### src/rtl/adc0809_ctrl_pkg.sv
// Shared definitions for the ADC0809 read path: state encodings, default timing
// constants and a counter-width helper.
package adc0809_ctrl_pkg;

   localparam int DATA_W = 8;
   localparam int CH_W   = 3;

   // Defaults for the 100 MHz system clock
   localparam int CLK_HALF_DEF    = 100;
   localparam int PULSE_CYC_DEF   = 50;
   localparam int TIMEOUT_CYC_DEF = 20000;

   typedef enum logic [2:0] {
      S_IDLE    = 3'd0,
      S_SETUP   = 3'd1,
      S_STRT    = 3'd2,
      S_WAIT_LO = 3'd3,
      S_WAIT_HI = 3'd4,
      S_READ    = 3'd5,
      S_DONE    = 3'd6
   } state_t;

   function automatic int cnt_w(input int n);
      return (n > 1) ? $clog2(n) : 1;
   endfunction

endpackage

### src/rtl/adc0809_ctrl_clk_gen.sv
// Free-running converter clock: toggles every CLK_HALF system cycles, 50 % duty.
module adc_clk_gen
   import adc0809_ctrl_pkg::*;
#(
   parameter int CLK_HALF = CLK_HALF_DEF
) (
   input  logic clk,
   input  logic rst,
   output logic adc_clk
);

   localparam int HW = cnt_w(CLK_HALF);
   localparam logic [HW-1:0] HALF_LAST = HW'(CLK_HALF - 1);

   logic [HW-1:0] cnt;

   always_ff @(posedge clk or negedge rst) begin
      if (!rst) begin
         cnt     <= '0;
         adc_clk <= 1'b0;
      end else if (cnt == HALF_LAST) begin
         cnt     <= '0;
         adc_clk <= ~adc_clk;
      end else begin
         cnt <= cnt + HW'(1);
      end
   end

endmodule

### src/rtl/adc0809_ctrl.sv
// ADC0809 handshake controller: address setup, ALE/START pulse, EOC wait with
// timeout, OE read window and result capture.
module adc0809_ctrl
   import adc0809_ctrl_pkg::*;
#(
   parameter int CLK_HALF    = CLK_HALF_DEF,
   parameter int PULSE_CYC   = PULSE_CYC_DEF,
   parameter int TIMEOUT_CYC = TIMEOUT_CYC_DEF
) (
   input  logic              clk,
   input  logic              rst,
   input  logic              conv_req,
   input  logic [CH_W-1:0]   channel,
   input  logic              adc_eoc,
   input  logic [DATA_W-1:0] adc_d,
   output logic              adc_clk,
   output logic [CH_W-1:0]   adc_addr,
   output logic              adc_ale,
   output logic              adc_start,
   output logic              adc_oe,
   output logic [DATA_W-1:0] data,
   output logic              data_valid,
   output logic              busy,
   output logic              timeout
);

   localparam int PW = cnt_w(PULSE_CYC);
   localparam int TW = cnt_w(TIMEOUT_CYC);
   localparam logic [PW-1:0] PULSE_LAST = PW'(PULSE_CYC - 1);
   localparam logic [TW-1:0] TMO_LAST   = TW'(TIMEOUT_CYC - 1);

   state_t        state;
   logic [PW-1:0] pcnt;
   logic [TW-1:0] tcnt;
   logic          eoc_m;
   logic          eoc_s;

   adc_clk_gen #(
      .CLK_HALF (CLK_HALF)
   ) u_clk_gen (
      .clk     (clk),
      .rst     (rst),
      .adc_clk (adc_clk)
   );

   // EOC comes from the converter's own clock domain
   always_ff @(posedge clk or negedge rst) begin
      if (!rst) begin
         eoc_m <= 1'b0;
         eoc_s <= 1'b0;
      end else begin
         eoc_m <= adc_eoc;
         eoc_s <= eoc_m;
      end
   end

   always_ff @(posedge clk or negedge rst) begin
      if (!rst) begin
         state      <= S_IDLE;
         pcnt       <= '0;
         tcnt       <= '0;
         adc_addr   <= '0;
         adc_ale    <= 1'b0;
         adc_start  <= 1'b0;
         adc_oe     <= 1'b0;
         data       <= '0;
         data_valid <= 1'b0;
         busy       <= 1'b0;
         timeout    <= 1'b0;
      end else begin
         data_valid <= 1'b0;
         timeout    <= 1'b0;
         case (state)
            S_IDLE: begin
               if (conv_req) begin
                  adc_addr <= channel;
                  pcnt     <= '0;
                  busy     <= 1'b1;
                  state    <= S_SETUP;
               end
            end
            S_SETUP: begin
               if (pcnt == PULSE_LAST) begin
                  pcnt      <= '0;
                  adc_ale   <= 1'b1;
                  adc_start <= 1'b1;
                  state     <= S_STRT;
               end else begin
                  pcnt <= pcnt + PW'(1);
               end
            end
            S_STRT: begin
               if (pcnt == PULSE_LAST) begin
                  adc_ale   <= 1'b0;
                  adc_start <= 1'b0;
                  tcnt      <= '0;
                  state     <= S_WAIT_LO;
               end else begin
                  pcnt <= pcnt + PW'(1);
               end
            end
            // Both EOC waits share tcnt; it restarts on entry to each
            S_WAIT_LO: begin
               if (!eoc_s) begin
                  tcnt  <= '0;
                  state <= S_WAIT_HI;
               end else if (tcnt == TMO_LAST) begin
                  timeout <= 1'b1;
                  busy    <= 1'b0;
                  state   <= S_IDLE;
               end else begin
                  tcnt <= tcnt + TW'(1);
               end
            end
            S_WAIT_HI: begin
               if (eoc_s) begin
                  pcnt   <= '0;
                  adc_oe <= 1'b1;
                  state  <= S_READ;
               end else if (tcnt == TMO_LAST) begin
                  timeout <= 1'b1;
                  busy    <= 1'b0;
                  state   <= S_IDLE;
               end else begin
                  tcnt <= tcnt + TW'(1);
               end
            end
            S_READ: begin
               if (pcnt == PULSE_LAST) begin
                  data       <= adc_d;
                  adc_oe     <= 1'b0;
                  data_valid <= 1'b1;
                  state      <= S_DONE;
               end else begin
                  pcnt <= pcnt + PW'(1);
               end
            end
            S_DONE: begin
               busy  <= 1'b0;
               state <= S_IDLE;
            end
            default: begin
               adc_ale   <= 1'b0;
               adc_start <= 1'b0;
               adc_oe    <= 1'b0;
               busy      <= 1'b0;
               state     <= S_IDLE;
            end
         endcase
      end
   end

endmodule
### config.mk
export PLATFORM = ihp-sg13g2
export DESIGN_NAME = adc0809_ctrl
export DESIGN_NICKNAME = d
export VERILOG_FILES = /design/src/rtl/adc0809_ctrl_pkg.sv /design/src/rtl/adc0809_ctrl_clk_gen.sv /design/src/rtl/adc0809_ctrl.sv
export SDC_FILE = /design/constraint.sdc
export NUM_CORES = 1
export LEC_CHECK = 0
export BUFFER_PORTS_ARGS = -buffer_cell sg13g2_buf_2
export CORE_ASPECT_RATIO = 1.1
export CORE_MARGIN = 35
export CORE_UTILIZATION = 50
export DETAILED_ROUTE_END_ITERATION = 6
export PLACE_DENSITY_LB_ADDON = 0.12
export SYNTH_ARGS = -nofsm -noshare
export SYNTH_HDL_FRONTEND = slang
export SYNTH_SLANG_ARGS = --single-unit
export TNS_END_PERCENT = 10
### constraint.sdc
create_clock -name clk -period 3.6 [get_ports clk]
set_clock_uncertainty 0.15 [all_clocks]
set_input_delay 0.72 -clock clk [delete_from_list [all_inputs] [get_ports clk]]
set_output_delay 0.72 -clock clk [all_outputs]
set_load 0.02 [all_outputs]
Word level (Yosys, flattened, before mapping) --
Cells that the tools add are included. W data, S select, Z words.
Word-level totals: bits in registers 50, input bits 15, output and inout port bits 18, logic and storage cells 88
Cells by class: mux-type cells 35, reductions and logical operators 15, bitwise logic cells 4, equality and inequality tests 17, add/sub/neg operators 3
Operators by type and width (count):
- $mux W15 | 4
- $pmux W15 S3 | 1
- $mux W6 | 4
- $pmux W6 S4 | 1
- $mux W3 | 7
- $pmux W3 S6 | 1
- $ne A2 B2 Y1 const B | 8
- $add A15 B1 Y15 const B | 1
- $eq A15 B15 Y1 const B | 1
- $mux W1 | 12
- $reduce_and A4 Y1 | 3
- $reduce_or A5 Y1 | 2
- $eq A3 B3 Y1 const B | 3
- $reduce_and A3 Y1 | 3
- $add A7 B1 Y7 const B | 1
- $eq A7 B7 Y1 const B | 1
- $mux W7 | 1
- $add A6 B1 Y6 const B | 1
- $eq A3 B2 Y1 const B | 2
- $eq A6 B6 Y1 const B | 1
- $pmux W1 S3 | 2
- $not A1 Y1 | 4
- $pmux W1 S4 | 1
- $reduce_and A2 Y1 | 2
- other kinds (7) | 7

Logic depth before layout (Yosys ltp) --
Gate-level depths: netlist of the first run.
depth in word-level cells 4, gate-level depth with buffers 7, depth with buffers taken out 5

By module --
From an unflattened synthesis of the first run, not the netlist that was laid out.
Second synthesis, totals: cell total of the unflattened synthesis 269, area total of the unflattened synthesis 4682.6 µm²
By module, submodules not included:
- adc0809_ctrl | area each 3980.4 µm², cells an instance 230, times used 1
- adc_clk_gen | area each 702.2 µm², cells an instance 39, times used 1

Worst setup path after synthesis of the first run --
Ideal clock, no wire load.
path type input -> register, start in conv_req, end reg pcnt[5], buffers on the path 0, library setup time 0.123 ns, data arrival time 1.290 ns, required time 3.327 ns, stages 5, path slack 2.037 ns, cells stage by stage mux2_1 o21ai_1 or4_1 or3_1 a21oi_1
On the way: word-level cells in the longest chain between the ends 2
Ends and longest elaborated chain:
- start, declared | line adc0809_ctrl.sv:12 | input logic conv_req,
- $ne A2 B2 Y1 (no line)
- $reduce_and A4 Y1 (no line)
- end signal, assigned | line adc0809_ctrl.sv:89 | pcnt <= pcnt + PW'(1);
- end signal, assigned | line adc0809_ctrl.sv:99 | pcnt <= pcnt + PW'(1);
- end signal, assigned | line adc0809_ctrl.sv:135 | pcnt <= pcnt + PW'(1);
- end, declared | line adc0809_ctrl.sv:33 | logic [PW-1:0] pcnt;
No other way between the ends. A chain may end at the register's enable or synchronous reset.

Worst setup path after layout of the first run --
start reg state[1], end reg tcnt[3]
On the way: word-level cells in the longest chain between the ends 3, elaborated cells on any way between the ends 8
Ends and longest elaborated chain:
- start, declared | line adc0809_ctrl.sv:32 | state_t state;
- start signal, assigned | line adc0809_ctrl.sv:59 | state <= S_IDLE;
- start signal, assigned | line adc0809_ctrl.sv:79 | state <= S_SETUP;
- start signal, assigned | line adc0809_ctrl.sv:87 | state <= S_STRT;
- $eq A3 B3 Y1 or $eq A3 B2 Y1 (tied branches) | line adc0809_ctrl.sv:73 | case (state)
- $ne A2 B2 Y1 (no line) or $reduce_bool A3 Y1 (tied branches)
- $reduce_and A3 Y1 (no line)
- end signal, assigned | line adc0809_ctrl.sv:112 | tcnt <= tcnt + TW'(1);
- end signal, assigned | line adc0809_ctrl.sv:125 | tcnt <= tcnt + TW'(1);
- end, declared | line adc0809_ctrl.sv:34 | logic [TW-1:0] tcnt;
Several ways; a longest one is shown, not always the timed one.

==> results_dict.tcl, run 1 <==
set metrics [dict create \
    diodes 0 \
    routabilityCongestion 0.505 \
    core_um2 8620 \
    cts_sinks 50 \
    yosys_most_used_dff "dfrbpq_1" \
    drv_fanout 0 \
    fin_crit_ps 1620 \
    final_antenna_net_count 0 \
    post_cts_hold_buffer_count 0 \
    die_area_um2 27600 \
    clockRootBuffer "buf_4" \
    path_max_fanout 8 \
    ys_ff_latch 50 \
    num_vias 2041 \
    grt_use_metal3_pct 6.72 \
    fmax_mhz 618 \
    fin_hold_ws_ps 54.4 \
    muxShareOfSynthArea_pct 5.12 \
    status "finished, final reports clean" \
    rsz0062_at_grt "no" \
    cpPeakStageDelay_ps 270 \
    clk_pin_slew_ps 50 \
    maxCapViolations 0 \
    p_leak_nw 241 \
    h-tree-depth 3 \
    initial_core_util_pct 53.4 \
    power_density_nw_per_um2 265 \
    setup_violations 0 \
    clockBufferDepth 2 \
    vias_per_cell 6.46 \
    ys_types 34 \
    ys.warnings.count 1 \
    critPathArrivalTime_ps 1570 \
    synthXorXnorAreaFrac_pct 2.21 \
    crit_chain "buf_1 -> or2_1 -> o21ai_1 -> nor2_1 -> nor2_2 -> nor3_1" \
    crit_path_start_kind "flip-flop" \
    crit_slowest_cell "nor2_1" \
    antenna_found_initial 0 \
    cts_inserted_buffers 9 \
    drt_iter0_markers 82 \
    grt_use_metal2_pct 9.18 \
    critical_path_class "reg2reg" \
    syn2layout_area_growth_pct 10.2 \
    postLayoutCellArea_um2 5080 \
    num_rows 25 \
    crit_family "simple AND/OR/NAND/NOR gates" \
    hp-class "reg2reg" \
    tns_ps 0 \
    routed_wl_um 7790 \
    overflow 0 \
    clkLatencyLatePin_ps 230 \
    path_buf_inv 1 \
    gr-usage-metal4_pct 0 \
    tap_cells 0 \
    dr.pass1.iters 4 \
    cp-end-kind "flip-flop" \
    first_global_vias 2032 \
    drive_gt1_share_pct 16.1 \
    io_pins 33 \
    syn_area_per_cell_um2 17.5 \
    ys_seq_area_share_pct 53.2 \
    synth_area_um2 4600 \
    post-place-cells 301 \
    placement.io_buffers 32 \
    grt.total_usage_pct 3.91 \
    post_cts_resized 0 \
    cp.required_ps 3550 \
    synth_nets 278 \
    die_y_um 171 \
    wire_per_inst_um 24.7 \
    tightestPinTransition_ps 300 \
    hold_viol 0 \
    dp_hpwl_um 6160 \
    maxSlewViolCount 0 \
    slew_headroom_pct 88.0 \
    grt_max_degree 9 \
    grt_pass1_wl_um 12400 \
    postCtsSetupRepairBufs 0 \
    syn_inst 263 \
    finalNonFillerCells 316 \
    route.detailed.drc 0 \
    cts_tree "built" \
    synth_comb_area_leader "simple AND/OR/NAND/NOR gates" \
    dpl_cell_area_um2 4910 \
    synth_compound_area_share_pct 13.6 \
    peakVddDrop_uv 2540 \
    grt-busiest-layer "Metal2" \
    final_nets 327 \
    yosys.area_share.simple_pct 22.7 \
    die_w_um 162 \
    final.period_utilization_pct 45.0 \
]
==> worst paths after layout <==
check	startpoint	to	slack, ps	cells after the start
worst max-delay path	state[1]$_DFFE_PN0P_	tcnt[3]$_DFFE_PN0P_	1980	6
worst max register to register	state[1]$_DFFE_PN0P_	tcnt[3]$_DFFE_PN0P_	1980	6
max in group asynchronous	rst	pcnt[5]$_DFFE_PN0P_	2000	4
min in group asynchronous	rst	tcnt[2]$_DFFE_PN0P_	560	1
worst min-delay path	eoc_m$_DFF_PN0_	eoc_s$_DFF_PN0_	50	0
worst min register to register	eoc_m$_DFF_PN0_	eoc_s$_DFF_PN0_	50	0
==> through the flow <==
step           utilization (%)  power [mW]  setup slack (ps)
6_report                  58.9        1.35              1980
3_3_place_gp              57.0        1.15              1780
5_1_grt                   58.9        1.41              1820
4_1_cts                   58.9        1.36              1960
2_1_floorplan                -        1.06              2040
3_5_place_dp              57.0        1.15              1750
==> report_power, final <==
group | internal [mW] | switching (mW) | total [mW]
logic | 0.106 | 0.121 | 0.227
clock network | 0.0970 | 0.114 | 0.211
registers | 0.863 | 0.0452 | 0.908
total | 1.07 | 0.280 | 1.35
==> flip-flops by register name (all words and copies together), names as in the netlist, 3 cells and up <==
| signal | flops |
|---|---|
| u_clk_gen.cnt | 7 |
| data | 8 |
| tcnt | 15 |
| adc_addr | 3 |
| state | 3 |
| pcnt | 6 |
==> layer usage <==
layer	part of all wire [%]	routed length, µm
Metal3	48	3740
Metal5	0	0
Metal2	50	3910
Metal4	1.7	134
==> logic make-up after synthesis <==
family	after synthesis
flip-flops	50
AO/OA/AOI/OAI	64
AND/OR/NAND/NOR	109
multiplexers	13
buffers and inverters	20
XOR/XNOR	7
==> area by class of cell <==
class / instances / area, µm²
multi-input combinational: 193 / 2000
timing repair buffer: 46 / 392
fill: 479 / 3540
inverter: 12 / 67.1
clock buffer: 9 / 131
sequential: 50 / 2450
clock inverter: 6 / 32.7
==> cells in the mapped netlist, types with 3 or more instances <==
master | number | share of area [%]
a21o_1 | 5 | 1.4
a21oi_1 | 25 | 4.9
a221oi_1 | 3 | 0.95
a22oi_1 | 5 | 1.2
and2_1 | 5 | 0.99
and4_1 | 3 | 0.95
buf_1 | 3 | 0.47
buf_4 | 3 | 0.95
dfrbpq_1 | 50 | 53
inv_1 | 11 | 1.3
mux2_1 | 13 | 5.1
nand2_1 | 20 | 3.2
nand2b_1 | 6 | 1.2
nand2b_2 | 3 | 0.95
nand3_1 | 12 | 2.4
nor2_1 | 18 | 2.8
nor2b_1 | 4 | 0.79
nor3_1 | 6 | 1.2
nor4_1 | 8 | 1.9
o21ai_1 | 26 | 5.1
or2_1 | 4 | 0.79
or3_1 | 8 | 2.2
xnor2_1 | 5 | 1.6
==> placed cells by master (no fill, tap or decap), drive strengths merged, types with 5 or more instances in the layout <==
cell and instances:
mux2 13, buf 55, or3 8, nand3 12
inv 18, a22oi 5, o21ai 26, dfrbpq 50
nor2 20, nand2 22, nor4 9, a21o 5
nand2b 9, and2 5, nor3 7, xnor2 5
a21oi 25
(Power assumes the default switching activity.)
==> run 2: changes to the inputs <==
clock period = 1.48 ns   (was 3.6 ns; I/O delays follow)
==> run 2 against run 1 <==
Cell count up 7.0%. Sequential share of layout area down 1.7 points. Critical path depth unchanged. Sequential cell count unchanged. Clock power up 150%. Global-route usage about the same. Largest cell class unchanged. Highest routed layer unchanged.
==> results_dict.tcl, run 2 (same netlist as run 1, synthesis figures left out) <==
set metrics [dict create \
    critPathArrivalTime_ps 1350 \
    route.detailed.drc 0 \
    cp.required_ps 1450 \
    syn2layout_area_growth_pct 14.3 \
    core_um2 8620 \
    path_max_fanout 7 \
    grt_max_degree 9 \
    routed_wl_um 8060 \
    layout_commonest_cell "dfrbpq_1" \
    final.period_utilization_pct 93.1 \
    num_vias 2084 \
    clockRootBuffer "buf_4" \
    power_frac_clock_pct 15.9 \
    final_antenna_net_count 0 \
    die_area_um2 27600 \
    cts_inserted_buffers 9 \
    tap_cells 0 \
    fin_crit_ps 1380 \
    rr_worst_depth 6 \
    critical_path_class "reg2reg" \
    cts_sinks 50 \
    die_w_um 162 \
    dp_hpwl_um 6340 \
    cp-end-kind "flip-flop" \
    tightestPinTransition_ps 250 \
    p_leak_nw 236 \
    slew_headroom_pct 90.0 \
    top_regs "tcnt x15, data x8, u_clk_gen.cnt x7" \
    peakVddDrop_uv 6890 \
    crit_path_start_kind "flip-flop" \
    regArea_um2 2450 \
    hp-class "reg2reg" \
    status "finished, final reports clean" \
    first_global_vias 2102 \
    clockBufferDepth 2 \
    drv_fanout 0 \
    final_cell_mix "dfrbpq_1, buf_2, buf_1" \
    p_sw_share_pct 20.9 \
    num_rows 25 \
    p_seq_share_pct 66.6 \
    maxCapViolations 0 \
    cts_tree "built" \
    drive_gt1_share_pct 16.9 \
    largest_reg_flops 15 \
    wire_per_inst_um 23.8 \
    multiInputGateArea_um2 2010 \
    power_frac_comb_pct 17.5 \
    vias_per_cell 6.17 \
    die_y_um 171 \
    maxSlewViolCount 0 \
    overflow 0 \
    placement.io_buffers 32 \
    tns_ps 0 \
    io_pins 33 \
    setup_violations 0 \
    dr.pass1.iters 4 \
    drt_iter0_markers 109 \
    power_density_nw_per_um2 627 \
    internal_power_mw 2.61 \
    grt_pass1_wl_um 12500 \
    switching_power_mw 0.691 \
    antenna_found_initial 0 \
    diodes 0 \
    rsz0062_at_grt "no" \
    initial_core_util_pct 53.4 \
    clkLatencyLatePin_ps 230 \
    routabilityCongestion 0.504 \
    power_mw 3.30 \
    h-tree-depth 3 \
    clk_pin_slew_ps 50 \
    fmax_mhz 726 \
    nFillCells 447 \
    top_register "tcnt" \
    grt.total_usage_pct 3.96 \
    hold_viol 0 \
    final_nets 349 \
    hold_depth 0 \
]
[run 2: cell count changes in the layout (fill, tap and decap cells not counted)]
cell and delta:
buf_1 +16, buf_2 +4, buf_4 +1, dlygate4sd3_1 +1
nor2_1 -1, nor2_2 +1
[run 2: path summary, 6_finish.rpt]
check	start	endpoint	slack (ps)
worst min register to register	eoc_m$_DFF_PN0_	eoc_s$_DFF_PN0_	50
worst max register to register	state[1]$_DFFE_PN0P_	pcnt[2]$_DFFE_PN0P_	100
min in group asynchronous	rst	state[1]$_DFFE_PN0P_	150
worst max-delay path	state[1]$_DFFE_PN0P_	pcnt[2]$_DFFE_PN0P_	100
worst min-delay path	eoc_m$_DFF_PN0_	eoc_s$_DFF_PN0_	50
max in group asynchronous	rst	tcnt[6]$_DFFE_PN0P_	670
[run 2: stage by stage]
| stage | cells | utilization [%] | cell area (µm²) | hold slack (ps) | worst slack (ps) |
|---|---|---|---|---|---|
| after floorplan | 263 | - | 4600 | 33.6 | 232 |
| after CTS | 335 | 60.8 | 5240 | 48.2 | 40.6 |
| after detailed placement | 319 | 58.7 | 5060 | 34.2 | 65.3 |
| after global routing | 338 | 61.1 | 5260 | 49.7 | 25.8 |
| after global placement | 319 | 58.7 | 5060 | 36.0 | 56.4 |
| final | 338 | 61.1 | 5260 | 47.2 | 102 |
[run 2: per-layer routing]
| metal | wire length [µm] | up-vias | GRT usage (%) |
|---|---|---|---|
| Metal1 | - | 1125 | - |
| Metal2 | 4100 | 913 | 9.30 |
| Metal3 | 3710 | 46 | 6.70 |
| Metal4 | 244 | 0 | 0.146 |
| Metal5 | 0 | - | 0 |
[run 2: layout make-up]
class | instances | share of cell area (%)
clock buffers | 9 | 2.48
clock inverters | 6 | 0.620
inverters | 12 | 1.28
multi-input cells | 193 | 38.2
flip-flops and latches | 50 | 46.5
repair buffers | 68 | 10.9
[run 2: power groups by stage]
stage | Combinational (mW) | Sequential [mW] | Clock [mW]
after global routing | 0.638 | 2.21 | 0.590
final | 0.577 | 2.20 | 0.526
after CTS | 0.593 | 2.20 | 0.546
after global placement | 0.584 | 2.22 | 0
after floorplan | 0.316 | 2.27 | 0
after detailed placement | 0.585 | 2.22 | 0
[run 2: worst max-delay path, stage by stage (launching register included)]
cell and delay [ps]:
dfrbpq_1 220, buf_1 150, inv_1 130, nor4_1 260, nor4_1 140, nand2_1 70
mux2_1 150
[run 2: repair_timing]
action,in CTS,in global routing
hold buffers,1,0
hold endpoints to repair,1,0
endpoints found under the setup margin,0,6
resized for setup,0,1
setup buffers,0,3
==> run 3: changes to the inputs <==
CORE_UTILIZATION = 25   (was 50)
==> run 3 against run 2 <==
Wire length rose by 16%. Sequential share of layout area fell by 0.55 points. Maximum frequency barely moved. Critical path type unchanged. Critical endpoint is now pcnt[3]$_DFFE_PN0P_.
==> results_dict.tcl, run 3 (same netlist as run 1, synthesis figures left out) <==
set metrics [dict create \
    grt.total_usage_pct 2.97 \
    hold_viol 0 \
    initial_core_util_pct 26.2 \
    clk_pin_slew_ps 50 \
    cts_sinks 50 \
    clockRootBuffer "buf_4" \
    drv_fanout 0 \
    io_pins 33 \
    drive_gt1_share_pct 20.0 \
    diodes 0 \
    num_vias 2107 \
    min_from "eoc_m$_DFF_PN0_" \
    syn2layout_area_growth_pct 15.8 \
    grt_pass1_wl_um 14200 \
    crit-reg2reg-launch "pcnt[2]$_DFFE_PN0P_" \
    tns_ps 0 \
    p_leak_nw 781 \
    route.detailed.drc 0 \
    cp.required_ps 1450 \
    critical_path_class "reg2reg" \
    tightestPinTransition_ps 322 \
    first_global_vias 2185 \
    antenna_found_initial 0 \
    power_density_nw_per_um2 629 \
    cpPeakStageDelay_ps 290 \
    cp-end-kind "flip-flop" \
    maxCapViolations 0 \
    path_max_fanout 4 \
    crit_path_start_kind "flip-flop" \
    worstHoldEndpoint "eoc_s$_DFF_PN0_" \
    final_cell_mix "dfrbpq_1, buf_2, o21ai_1" \
    slew_headroom_pct 87.2 \
    r2r-end "pcnt[3]$_DFFE_PN0P_" \
    top_register "tcnt" \
    peakVddDrop_uv 4120 \
    dp_hpwl_um 7190 \
    critPathArrivalTime_ps 1350 \
    rr_worst_depth 6 \
    cts_tree "built" \
    hold_depth 0 \
    cts_inserted_buffers 9 \
    clockBufferDepth 2 \
    setup_violations 0 \
    rsz0062_at_grt "no" \
    dpl_cell_area_um2 5090 \
    maxSlewViolCount 0 \
    wire_per_inst_um 27.5 \
    dr.pass1.iters 4 \
    clkLatencyLatePin_ps 240 \
    die_y_um 212 \
    path_buf_inv 1 \
    grt-busiest-layer "Metal2" \
    grt_use_metal2_pct 7.11 \
    overflow 0 \
    final.period_utilization_pct 93.2 \
    top_regs "tcnt x15, data x8, u_clk_gen.cnt x7" \
    crit_chain "nand2b_2 -> buf_1 -> nor4_1 -> or4_1 -> xor2_1 -> nor2_1" \
    drt_iter0_markers 105 \
    routabilityCongestion 0.499 \
    grt_use_metal3_pct 4.95 \
    placement.io_buffers 32 \
    largest_reg_flops 15 \
    fin_crit_ps 1380 \
    r2r_setup_slack_ps 100 \
    h-tree-depth 3 \
    tap_cells 0 \
    grt_max_degree 9 \
    crit_family "simple AND/OR/NAND/NOR gates" \
    final_util_pct 30.4 \
    routed_wl_um 9350 \
    postLayoutCellArea_um2 5330 \
    die_w_um 199 \
    fmax_mhz 725 \
    num_rows 36 \
    die_area_um2 42300 \
    core_um2 17600 \
    final_nets 351 \
    status "finished, final reports clean" \
    gr-usage-metal4_pct 0 \
    hp-class "reg2reg" \
    vias_per_cell 6.20 \
    layout_commonest_cell "dfrbpq_1" \
    final_antenna_net_count 0 \
    crit_slowest_cell "nor4_1" \
]
-- run 3: metal layers --
layer / routed length (µm) / vias up
Metal1: - / 1127
Metal2: 5060 / 962
Metal3: 4170 / 16
Metal4: 105 / 2
Metal5: 18 / -
-- run 3: per-stage QoR --
stage / hold slack, ps / power (mW) / setup WS [ps] / cells
3_3_place_gp: 50.7 / 2.82 / 111 / 319
4_1_cts: 68.1 / 3.39 / 57.0 / 335
5_1_grt: 71.4 / 3.52 / 7.15 / 340
3_5_place_dp: 50.5 / 2.82 / 90.5 / 319
2_1_floorplan: 33.6 / 2.58 / 232 / 263
6_report: 56.5 / 3.35 / 101 / 340
-- run 3: area by class of cell --
type	count	area, µm²
flip-flops and latches	50	2450
multi-input cells	193	2030
clock inverters	6	32.7
fillers	1209	12200
inverters	12	67.1
repair buffers	70	622
clock buffers	9	131
-- run 3: worst max-delay path by stage --
stage	slack (ps)	cells past startpoint	endpoint	start
floorplan	230	5	data[0]$_DFFE_PN0P_	pcnt[1]$_DFFE_PN0P_
global placement	110	6	tcnt[13]$_DFFE_PN0P_	pcnt[0]$_DFFE_PN0P_
detailed placement	90	6	tcnt[10]$_DFFE_PN0P_	pcnt[3]$_DFFE_PN0P_
CTS	60	6	tcnt[10]$_DFFE_PN0P_	pcnt[0]$_DFFE_PN0P_
global route	7	6	tcnt[10]$_DFFE_PN0P_	pcnt[1]$_DFFE_PN0P_
finish	100	6	pcnt[3]$_DFFE_PN0P_	pcnt[2]$_DFFE_PN0P_
-- run 3: timing repair --
item	CTS	global route
gates resized for setup	0	6
hold buffers	1	0
endpoints found under the setup margin	0	7
setup buffers	0	5
hold endpoints to repair	1	0
-- run 3: power by group --
part | internal, mW | switching, mW
clock | 0.237 | 0.323
combinational | 0.281 | 0.304
sequential | 2.10 | 0.110
total | 2.62 | 0.736
